$ cat config.mk
export PLATFORM = asap7
export DESIGN_NAME = sa_aw_arbiter
export DESIGN_NICKNAME = d
export VERILOG_FILES = /design/src/rtl/sa_aw_arbiter.sv
export SDC_FILE = /design/constraint.sdc
export NUM_CORES = 1
export LEC_CHECK = 0
export BUFFER_PORTS_ARGS = -buffer_cell BUFx2_ASAP7_75t_R
export CORE_MARGIN = 0.75
export CORE_UTILIZATION = 48
export CORNER = BC
export CTS_CLUSTER_DIAMETER = 20
export DETAILED_ROUTE_END_ITERATION = 8
export PLACE_DENSITY = 0.8
export SETUP_SLACK_MARGIN = 20.0
export SYNTH_ARGS = -nofsm -noshare
export SYNTH_HDL_FRONTEND = slang
export SYNTH_SLANG_ARGS = --single-unit
$ cat constraint.sdc
# times in ps, capacitances in fF
create_clock -name ACLK_i -period 415 [get_ports ACLK_i]
set_input_delay 124.5 -clock ACLK_i [delete_from_list [all_inputs] [get_ports ACLK_i]]
set_output_delay 124.5 -clock ACLK_i [all_outputs]
set_load 5 [all_outputs]
$ cat src/rtl/sa_aw_arbiter.sv
// Per-slave write-address arbiter: shares one slave AW channel between
// MST_AMT dispatchers using round-robin, registers the granted AW into a
// single output stage, reports each grant to the W/B ordering logic and
// throttles new grants against the number of outstanding writes.
module sa_aw_arbiter #(
    parameter int MST_AMT           = 2,
    parameter int OUTSTANDING_AMT   = 8,
    parameter int OUTST_CTN_W       = $clog2(OUTSTANDING_AMT) + 1,
    parameter int TRANS_MST_ID_W    = 5,
    parameter int ADDR_WIDTH        = 32,
    parameter int TRANS_BURST_W     = 2,
    parameter int TRANS_DATA_LEN_W  = 3,
    parameter int TRANS_DATA_SIZE_W = 3,
    // A single master still needs a one-bit index so the ports stay legal.
    parameter int MST_ID_W          = (MST_AMT > 1) ? $clog2(MST_AMT) : 1,
    parameter int AW_INFO_W         = TRANS_MST_ID_W + ADDR_WIDTH + TRANS_BURST_W
                                      + TRANS_DATA_LEN_W + TRANS_DATA_SIZE_W
) (
    input  logic                           ACLK_i,
    input  logic                           ARESET_i,
    input  logic [AW_INFO_W*MST_AMT-1:0]   dsp_AW_info_i,
    input  logic [MST_AMT-1:0]             dsp_AWVALID_i,
    output logic [MST_AMT-1:0]             dsp_AWREADY_o,
    output logic [AW_INFO_W-1:0]           s_AW_info_o,
    output logic                           s_AWVALID_o,
    input  logic                           s_AWREADY_i,
    input  logic                           s_BVALID_i,
    input  logic                           s_BREADY_i,
    output logic [MST_ID_W-1:0]            sa_AW_mst_id_o,
    output logic                           sa_AW_shift_en_o,
    output logic [OUTST_CTN_W-1:0]         sa_outst_ctn_o
);

    typedef enum logic {
        ST_EMPTY = 1'b0,
        ST_FULL  = 1'b1
    } stage_e;

    stage_e                state;
    logic [MST_ID_W-1:0]   rr_ptr;
    logic [MST_ID_W-1:0]   win;
    logic [MST_ID_W-1:0]   ptr_next;
    logic [AW_INFO_W-1:0]  win_info;
    logic                  stage_free;
    logic                  cnt_ok;
    logic                  grant_en;
    logic                  b_hs;

    // Throttle: the stage accepts a new AW when empty or draining this cycle,
    // and only the registered count gates it (a same-cycle B does not unlock).
    assign stage_free = (state == ST_EMPTY) | s_AWREADY_i;
    assign cnt_ok     = sa_outst_ctn_o < OUTST_CTN_W'(OUTSTANDING_AMT);
    assign grant_en   = ~ARESET_i & stage_free & cnt_ok & (|dsp_AWVALID_i);
    assign b_hs       = s_BVALID_i & s_BREADY_i;

    // Round-robin search: lowest requester at or above the pointer wins,
    // otherwise wrap and take the lowest requester overall.
    always_comb begin
        logic                hi_found;
        logic [MST_ID_W-1:0] hi_win;
        logic [MST_ID_W-1:0] lo_win;
        // NOTE: every variable gets a default before any branch so the
        // combinational block cannot infer a latch.
        hi_found = 1'b0;
        hi_win   = '0;
        lo_win   = '0;
        // Descending scan so the last hit kept is the lowest index.
        for (int m = MST_AMT - 1; m >= 0; m--) begin
            if (dsp_AWVALID_i[m]) begin
                lo_win = MST_ID_W'(m);
                if (MST_ID_W'(m) >= rr_ptr) begin
                    hi_found = 1'b1;
                    hi_win   = MST_ID_W'(m);
                end
            end
        end
        win = hi_found ? hi_win : lo_win;
    end

    // Pointer moves one past the winner, wrapping at the last master.
    always_comb begin
        ptr_next = '0;
        if (MST_AMT > 1 && win != MST_ID_W'(MST_AMT - 1)) begin
            ptr_next = win + MST_ID_W'(1);
        end
    end

    // Select the winning master's payload slice.
    always_comb begin
        win_info = '0;
        for (int m = 0; m < MST_AMT; m++) begin
            if (win == MST_ID_W'(m)) begin
                win_info = dsp_AW_info_i[AW_INFO_W*m +: AW_INFO_W];
            end
        end
    end

    // Same-cycle grant outputs: one-hot accept, winner index and push strobe.
    always_comb begin
        dsp_AWREADY_o    = '0;
        sa_AW_mst_id_o   = '0;
        sa_AW_shift_en_o = grant_en;
        if (grant_en) begin
            sa_AW_mst_id_o = win;
        end
        for (int m = 0; m < MST_AMT; m++) begin
            dsp_AWREADY_o[m] = grant_en && (win == MST_ID_W'(m));
        end
    end

    // Output stage FSM: load on grant, hold until the slave accepts.
    always_ff @(posedge ACLK_i) begin
        if (ARESET_i) begin
            // NOTE: non-blocking assignments for all registered state so every
            // flop samples pre-edge values regardless of statement order.
            state       <= ST_EMPTY;
            s_AWVALID_o <= 1'b0;
            s_AW_info_o <= '0;
        end else begin
            case (state)
                ST_EMPTY: begin
                    if (grant_en) begin
                        state       <= ST_FULL;
                        s_AWVALID_o <= 1'b1;
                        s_AW_info_o <= win_info;
                    end
                end
                ST_FULL: begin
                    if (grant_en) begin
                        // Handshake and new grant together: reload, no bubble.
                        s_AW_info_o <= win_info;
                    end else if (s_AWREADY_i) begin
                        state       <= ST_EMPTY;
                        s_AWVALID_o <= 1'b0;
                    end
                end
                default: begin
                    state       <= ST_EMPTY;
                    s_AWVALID_o <= 1'b0;
                end
            endcase
        end
    end

    // Round-robin pointer advances only on a grant.
    always_ff @(posedge ACLK_i) begin
        if (ARESET_i) begin
            rr_ptr <= '0;
        end else if (grant_en) begin
            rr_ptr <= ptr_next;
        end
    end

    // Outstanding-write counter: +1 per grant, -1 per B handshake, floor at 0.
    always_ff @(posedge ACLK_i) begin
        if (ARESET_i) begin
            sa_outst_ctn_o <= '0;
        end else if (grant_en && !b_hs) begin
            sa_outst_ctn_o <= sa_outst_ctn_o + OUTST_CTN_W'(1);
        end else if (!grant_en && b_hs && sa_outst_ctn_o != '0) begin
            sa_outst_ctn_o <= sa_outst_ctn_o - OUTST_CTN_W'(1);
        end
    end

endmodule

-- Word-level counts from Yosys, hierarchy flattened
Index checks and enable logic that the tools add are counted.
- memories: 0
- output and inout port bits: 54
- ROM bits: 0
- input bits: 97
- register bits: 52
- bits in latches: 0
- RAM bits: 0
- multiplexer cells: 21
- divide/modulo/power cells: 0
- shifts and indexed selects: 0
- bitwise gates (word level): 8
- multipliers: 0
- magnitude comparators: 2
- add/subtract/negate cells: 3
- reduce and logical (&&, ||, !) cells: 11
- equality and inequality tests: 3
- operator list (cell ; count):
    2-to-1 mux 45 bit ; 2
    2-to-1 mux 1 bit ; 15
    2-to-1 mux 4 bit ; 2
    inequality test 2 bit (second input constant) ; 3
    logical AND 1 bit ; 5
    adder 4 x 1 -> 4 bit (second input constant) ; 1
    AND 1 bit ; 4
    < comparator 4 bit (second input constant) ; 1
    one-hot mux 1 bit (2 select lines) ; 2
    nonzero test 4 bit ; 1
    subtractor 4 x 1 -> 4 bit (second input constant) ; 1
    inverter 1 bit ; 3
    AND reduction 3 bit ; 1
    logical NOT 1 bit ; 2
    nonzero test 2 bit ; 1
    OR reduction 2 bit ; 1
    adder 1 bit (second input constant) ; 1
    greater-or-equal comparator 1 bit (first input constant) ; 1
    bitwise OR 1 bit ; 1

-- Logic depth before layout (Yosys ltp)
Gate-level depths: netlist (run 1).
- word-level depth: 10
- mapped depth: 9
- depth with buffers taken out: 8

-- Worst setup path after synthesis (run 1)
No wires, ideal clock.
- kind: input to output
- from: in ARESET_i
- to: out dsp_AWREADY_o[1]
- data required time: 290.5 ps
- buffers on the path: 2
- path slack: 53.9 ps
- data arrival time: 236.6 ps
- stages: 5
- cell sequence: BUFx6f > OR3x2 > INVx2 > AND2x2 > BUFx2
- longest elaborated chain between the ends: 5
- ends and longest elaborated chain (what ; RTL line ; RTL):
    from (decl) ; 20 ; input logic ARESET_i,
    inverter 1 bit ; 53 ; assign grant_en = ~ARESET_i & stage_free & cnt_ok & (|dsp_AWVALID_i);
    AND 1 bit (3 in series) ; 53 ;
    via sa_AW_shift_en_o ; 30 ; output logic sa_AW_shift_en_o,
    logical AND 1 bit ; 107 ; dsp_AWREADY_o[m] = grant_en && (win == MST_ID_W'(m));
    to (decl) ; 23 ; output logic [MST_AMT-1:0] dsp_AWREADY_o,
The timed path passes the listed nets, and every way through them passes these cells.

-- Final worst setup path (run 1)
- from: in ARESET_i
- to: out dsp_AWREADY_o[1]
- longest elaborated chain between the ends: 5
- ends and longest elaborated chain (what ; RTL line):
    inverter 1 bit ; 53
    AND 1 bit (3 in series) ; 53
    logical AND 1 bit ; 107
Every way passes these cells.

==> metrics.txt, run 1 <==
status completed; die footprint 120 µm²; post-synthesis async set-or-reset flop share 0%; core box area 86.3 µm²; Worst path max stage delay 34 ps; top cell type's share of synthesized area 35.5%; initial core utilization 49.5%; DP Wirelength 694 µm; Setup Crit Path Kind in2out; post-synthesis cell count 357; CTS buffer count 5; power share of the sequential group 41.4%; critical path's slowest cell OR3x2; TNS Setup 0 ps; clk slew on worst S/H paths 35 ps; Layout area overhead 27.1%; final cell count without fillers 559; GRT Overall Usage 9.56%; ANT cells 0; via count 3592; peak supply drop 2.91 mV; Die X 10.9 µm; internal reg-to-reg setup slack 181 ps; Hold Slack 45.8 ps; routability congestion estimate 0.555; Final Max Slew Viols 0; Worst path depth 5; total gr overflow 0; most common cell in the netlist INVx1; max cap viols 0; WL final 943 µm; hold depth 1; Post-CTS Setup Inserts 0; sw frac 32.3%; DRT iter0 DRCs 110; Clock Latency Late Sink 42 ps; net switching power 0.182 mW; Synth Register Bits 52; overall power 0.563 mW; CP bufs+invs 3; Mapped Area 42.7 µm²; Cell variety after synth 28; RSZ-0062 raised after global routing no; Synth area leaders DFFHQNx1 (35%), OA211x2 (13%), OA21x2 (11%); Final Skew 3.93 ps; layout filler cell count 534; fmax 2760 MHz; placed cell count 551; Ys Warns 1; post-CTS resize count 0; Pwr per Cell Area 10400 nW/µm²; I/O pin cnt 151; P_leak 31.9 nW; syn nets 455; Max H-tree Level 2; final hold violations 0; final instance area 54.3 µm²; Comb pwr share 35.7%; Die Span Y 10.9 µm; M4 WL 103 µm; iteration count of the initial detailed-routing pass 4; critical path's top delay family buffers and inverters; TritonCTS Sinks 52; M2 WL 343 µm; share of cells above drive strength 1 56.0%; CP startpoint kind primary input; R2R depth 5; # nets final 588; Setup crit end kind output pin; Crit path arrival time 238 ps; vias in the first global route 3643; Port Buffers 150; Hold Buf Count CTS 0; clock root buffer BUFx2; worst slew pin tran 157 ps; site row count 34; required time of the critical path 291 ps; synth cell count leaders INVx1 (53), DFFHQNx1 (52), AO21x1 (47), OA211x2 (47), OA21x2 (47); vias per cell 6.43; DRC viols 0; # setup viols final 0; placed cell areas 53.2 µm²; Synth Area per Inst 0.120 µm²; clock share of power 23.0%; min Tclk post-route 363 ps; first-pass GRT wire length 1540 µm; Main synth FF type DFFHQNx1; CTS tree built; Final period util 87.4%; M3 WL 428 µm; most numerous cell on the critical path BUFx2; Synth area leader DFFHQNx1; worst-path maximum fanout 9; DRT antenna net count 0; drt wl/cell 1.69 µm; internal power 0.381 mW; CP cell instances BUFx2 > OR3x2 > INVx2 > AND2x2 > BUFx2; buffer levels on the longest clock path 2; relative slew slack 51.0%; worst hold-check path type reg2reg; largest net degree at the start of global routing 93; Seq/Total Area, Yosys 35.5%
==> registers in the layout, indices dropped and copies added, names as in the netlist <==
signal	cells
s_AW_info_o	45
sa_outst_ctn_o	4
rr_ptr	1
s_AWVALID_o	1
state	1
==> worst reg2reg max path, stage by stage, from the launching register on <==
cell and delay, ps:
DFFHQNx1 58, OAI21x1 16, OR3x2 31, BUFx6f 29
AO21x1 80, AOI221x1 11
==> power by group through the flow <==
stage                     Sequential [mW]  Combinational (mW)  Clock, mW
after global routing                0.234               0.208      0.136
final                               0.233               0.201      0.129
after global placement              0.239               0.198          0
after detailed placement            0.240               0.200          0
after floorplan                     0.238               0.157          0
after CTS                           0.233               0.200      0.130
==> layout by cell type, fill, tap and decap left out, drive strengths merged <==
master,instances
AOI211,1
NOR2,7
OA21,47
OA211,47
FA,1
AND2,5
OAI21,2
OAI22,1
AND4,3
OR2,2
NAND2,46
BUF,163
AOI221,1
AO221,1
OA221,1
INV,58
DFFHQN,52
OR3,3
AO21,50
==> per-layer routing <==
layer  global-route usage (%)  part of all wire [%]
M7                          0                     0
M6                          0                     0
M5                       4.29                   7.2
M4                       3.39                    11
M3                       18.9                    45
M2                       20.1                    36
==> final timing paths <==
check | endpoint | from
max | dsp_AWREADY_o[1] | ARESET_i
min | rr_ptr$_SDFFE_PP0P_ | rr_ptr$_SDFFE_PP0P_
max reg2reg | sa_outst_ctn_o[3]$_SDFFE_PP0P_ | sa_outst_ctn_o[3]$_SDFFE_PP0P_
min reg2reg | rr_ptr$_SDFFE_PP0P_ | rr_ptr$_SDFFE_PP0P_
==> per-stage QoR <==
stage	utilization, %	setup WS, ps
3_3_place_gp	61.7	54.6
6_report	63.0	52.3
2_1_floorplan	-	53.9
3_5_place_dp	61.7	53.1
5_1_grt	63.0	49.2
4_1_cts	63.0	52.8
==> cell families (layout without fill, tap and decap cells) <==
group           after synthesis  in the layout  share of synthesized area (%)
simple gates                 66             66                           13.8
flops                        52             52                           35.5
fa+ha+maj                     1              1                          0.478
buf+inv                      87            221                           13.1
compound gates              151            151                           37.1
==> layout make-up <==
class / instances / area, µm² / share of cell area (%)
inverters: 57 / 2.60 / 4.78
clock inverters: 1 / 0.0729 / 0.134
multi-input cells: 218 / 21.9 / 40.4
well taps: 68 / 1.98 / 3.65
flip-flops and latches: 52 / 15.2 / 27.9
repair buffers: 156 / 11.5 / 21.2
clock buffers: 7 / 1.04 / 1.91
No activity file was read; power rests on OpenSTA's default activity.
==> run 2: changes to the inputs <==
PLACE_DENSITY = 0.81   (was 0.8)
==> run 2 against run 1 <==
- count of clock-buffer cells in the layout unchanged
- total power down 8.0%
- first-iteration DRC count is 21% lower
- clock power decreased by 34%
- setup slack lost 0.18 ps
- critical path depth did not move
- largest cell class unchanged
==> metrics.txt, run 2 (synthesized netlist as in run 1, its figures left out) <==
status completed; Die Span Y 10.9 µm; Worst path max stage delay 34 ps; DRC viols 0; Hold Slack 44.9 ps; DRT antenna net count 0; placed cell count 551; most common cell after layout, fill and taps aside BUFx2; initial core utilization 49.5%; peak supply drop 2.30 mV; Final Max Slew Viols 0; worst slew pin tran 133 ps; P_leak 31.4 nW; worst hold-check path type reg2reg; most numerous cell on the critical path BUFx2; CTS buffer count 5; WL final 943 µm; # nets final 588; RSZ-0062 raised after global routing no; Post-CTS Setup Inserts 0; Largest Register s_AW_info_o; worst-path maximum fanout 9; Hold Buf Count CTS 0; final cell count without fillers 558; die footprint 120 µm²; iteration count of the initial detailed-routing pass 4; max cap viols 0; DRT iter0 DRCs 87; via count 3602; buffer levels on the longest clock path 2; drt wl/cell 1.69 µm; clock root buffer BUFx2; fmax 2760 MHz; most frequent cells in the layout BUFx2 (155), INVx1 (53), DFFHQNx1 (52); GRT Overall Usage 9.62%; Layout area overhead 25.9%; post-CTS resize count 0; Max H-tree Level 2; global route hottest layer M2; clk slew on worst S/H paths 32 ps; total gr overflow 0; TritonCTS Sinks 52; critical path's slowest cell OR3x2; required time of the critical path 291 ps; Crit path arrival time 238 ps; I/O pin cnt 151; share of cells above drive strength 1 55.9%; max FFs per register 45; Die X 10.9 µm; core box area 86.3 µm²; Pwr per Cell Area 9630 nW/µm²; first-pass GRT wire length 1550 µm; M3 Use GR 18.8%; largest net degree at the start of global routing 93; M2 global-route usage 20.8%; TNS Setup 0 ps; relative slew slack 58.3%; ANT cells 0; Port Buffers 150; Clock Latency Late Sink 41 ps; min Tclk post-route 363 ps; Regs by FF count s_AW_info_o: 45 flops, sa_outst_ctn_o: 4 flops; vias in the first global route 3589; internal reg-to-reg setup slack 190 ps; DP Wirelength 703 µm; M4 usage 2.99%; CTS tree built; Final Skew 4.19 ps; Setup Crit Path Kind in2out; Setup crit end kind output pin; routability congestion estimate 0.555; CP cell instances BUFx2 > OR3x2 > INVx2 > AND2x2 > BUFx2; CP startpoint kind primary input; site row count 34; vias per cell 6.46; final hold violations 0; # setup viols final 0; Final period util 87.4%; Final Util 62.4%
[run 2: final timing paths]
kind / startpoint / end / cells past startpoint
min: rr_ptr$_SDFFE_PP0P_ / rr_ptr$_SDFFE_PP0P_ / 1
max: ARESET_i / sa_AW_mst_id_o / 5
min reg2reg: rr_ptr$_SDFFE_PP0P_ / rr_ptr$_SDFFE_PP0P_ / 1
max reg2reg: sa_outst_ctn_o[3]$_SDFFE_PP0P_ / sa_outst_ctn_o[2]$_SDFFE_PP0P_ / 8
[run 2: per-layer routing]
| layer | vias up | wire (µm) |
|---|---|---|
| M1 | 1461 | - |
| M2 | 1793 | 347 |
| M3 | 254 | 433 |
| M4 | 94 | 99 |
| M5 | 0 | 63 |
| M6 | 0 | 0 |
| M7 | - | 0 |
[run 2: critical path: cells and delay by family]
family | cells | cell delay [ps]
and+or+nand+nor | 2 | 54
buffers and inverters | 3 | 58
[run 2: cell type report]
type / instances / area, µm²
fillers: 472 / 32.5
multi-input cells: 218 / 21.9
well taps: 68 / 1.98
inverters: 57 / 2.60
clock buffers: 7 / 0.598
flip-flops and latches: 52 / 15.2
repair buffers: 156 / 11.5
[run 2: report_power, final]
part | leakage, nW | switching [mW] | internal (mW)
clock network | 0.391 | 0.0569 | 0.0281
logic | 22.6 | 0.103 | 0.0976
registers | 8.40 | 0.0166 | 0.216
total | 31.4 | 0.176 | 0.342
[run 2: stage by stage]
step	setup slack, ps	total power, mW	cell area [µm²]
floorplan	53.9	0.395	42.7
global placement	54.1	0.438	53.2
detailed placement	52.7	0.440	53.2
CTS	52.7	0.520	53.8
global route	47.7	0.534	53.8
finish	52.1	0.518	53.8
==> run 3: changes to the inputs <==
CORE_UTILIZATION = 50   (was 48)
PLACE_DENSITY = not set   (was 0.81)
PLACE_DENSITY_LB_ADDON = 0.25   (was not set)
==> run 3 against run 2 <==
- via count decreased by 0.28%
- non-clock buffer count is the same
- first-iteration DRC count increased by 45%
- total power is 5.8% higher
- sequential cell count unchanged
- combinational power is essentially flat
- critical path type unchanged
- critical endpoint unchanged
- largest cell class unchanged
- largest power group unchanged
- highest routed layer unchanged
==> metrics.txt, run 3 (synthesized netlist as in run 1, its figures left out) <==
internal reg-to-reg setup slack 172 ps; post-CTS resize count 0; # nets final 588; Final Skew 4.28 ps; relative slew slack 40.7%; hold depth 1; DRT iter0 DRCs 126; internal power 0.370 mW; clk slew on worst S/H paths 33 ps; Clock Latency Late Sink 42 ps; total gr overflow 0; final hold violations 0; net switching power 0.178 mW; CP startpoint kind primary input; Die X 10.7 µm; required time of the critical path 291 ps; Pwr per Cell Area 10100 nW/µm²; Final Max Slew Viols 0; peak supply drop 2.12 mV; # setup viols final 0; Crit Reg-Reg Endpoint s_AW_info_o[11]$_SDFFE_PP0P_; drt wl/cell 1.65 µm; Setup crit start ARESET_i; CTS buffer count 5; Regs by FF count s_AW_info_o: 45 flops, sa_outst_ctn_o: 4 flops; Die Span Y 10.7 µm; Final period util 87.7%; worst-path maximum fanout 9; max FFs per register 45; initial core utilization 50.4%; sequential cell area 15.2 µm²; DRC viols 0; largest net degree at the start of global routing 93; most frequent cells in the layout BUFx2 (155), INVx1 (53), DFFHQNx1 (52); Setup Crit Path Kind in2out; vias per cell 6.43; site row count 34; power share of the sequential group 42.4%; vias in the first global route 3565; share of cells above drive strength 1 56.0%; status completed; RSZ-0062 raised after global routing no; iteration count of the initial detailed-routing pass 2; CTS tree built; Hold Path End rr_ptr$_SDFFE_PP0P_; placed cell areas 53.2 µm²; core box area 84.8 µm²; clock root buffer BUFx2; first-pass GRT wire length 1460 µm; buffer levels on the longest clock path 2; TNS Setup 0 ps; fmax 2750 MHz; routability congestion estimate 0.534; Crit path arrival time 240 ps; Layout area overhead 26.8%; overall power 0.548 mW; most common cell after layout, fill and taps aside BUFx2; R2R depth 5; Port Buffers 150; Setup crit end kind output pin; ANT cells 0; Hold Buf Count CTS 0; WL final 922 µm; P_leak 31.7 nW; layout filler cell count 529; TritonCTS Sinks 52; DRT antenna net count 0; GRT Overall Usage 9.71%; Min-Delay Startpoint rr_ptr$_SDFFE_PP0P_; Max H-tree Level 2; Largest Register s_AW_info_o; worst slew pin tran 190 ps; final instance area 54.2 µm²; DP Wirelength 673 µm; critical register-to-register path startpoint sa_outst_ctn_o[3]$_SDFFE_PP0P_; I/O pin cnt 151; die footprint 115 µm²; Post-CTS Setup Inserts 0; max cap viols 0; Comb pwr share 36.7%; multi-input logic area 21.9 µm²; sw frac 32.4%; worst hold-check path type reg2reg; via count 3592; clock share of power 20.8%; min Tclk post-route 364 ps
[run 3: power groups by stage]
stage | Clock, mW | Combinational [mW] | Sequential [mW]
after global routing | 0.121 | 0.209 | 0.234
after CTS | 0.117 | 0.200 | 0.233
after floorplan | 0 | 0.157 | 0.238
after global placement | 0 | 0.198 | 0.239
after detailed placement | 0 | 0.200 | 0.239
final | 0.114 | 0.201 | 0.233
[run 3: stage by stage]
stage	setup WS (ps)	instances	hold slack, ps	util, %
2_1_floorplan	53.9	357	40.8	-
3_3_place_gp	53.9	551	43.4	62.8
3_5_place_dp	51.7	551	43.1	62.8
4_1_cts	51.4	559	45.2	63.9
5_1_grt	48.3	559	47.9	63.9
6_report	51.0	559	45.9	63.9
[run 3: worst max path at each step]
stage / end / slack, ps / depth (start not counted)
CTS: sa_AW_mst_id_o / 51 / 5
global placement: dsp_AWREADY_o[1] / 54 / 5
detailed placement: sa_AW_mst_id_o / 52 / 5
finish: sa_AW_mst_id_o / 51 / 5
global route: sa_AW_mst_id_o / 48 / 5
floorplan: dsp_AWREADY_o[1] / 54 / 5
[run 3: cell type report]
class | count | area share, %
Clock buffer | 8 | 1.75
Inverter | 57 | 4.79
Multi-Input combinational cell | 218 | 40.5
Sequential cell | 52 | 28.0
Tap cell | 68 | 3.66
Timing Repair Buffer | 156 | 21.3
[run 3: routing by layer]
metal | vias up | wire, µm | GRT usage, %
M6 | 0 | 0 | 0
M4 | 87 | 114 | 4.13
M2 | 1802 | 335 | 20.9
M3 | 241 | 408 | 18.5
M7 | - | 0 | 0
M5 | 0 | 64 | 4.14
M1 | 1462 | - | -
[run 3: critical path, stage by stage]
cell    delay, ps
BUFx2          22
OR3x2          35
INVx2          16
AND2x2         20
BUFx2          20
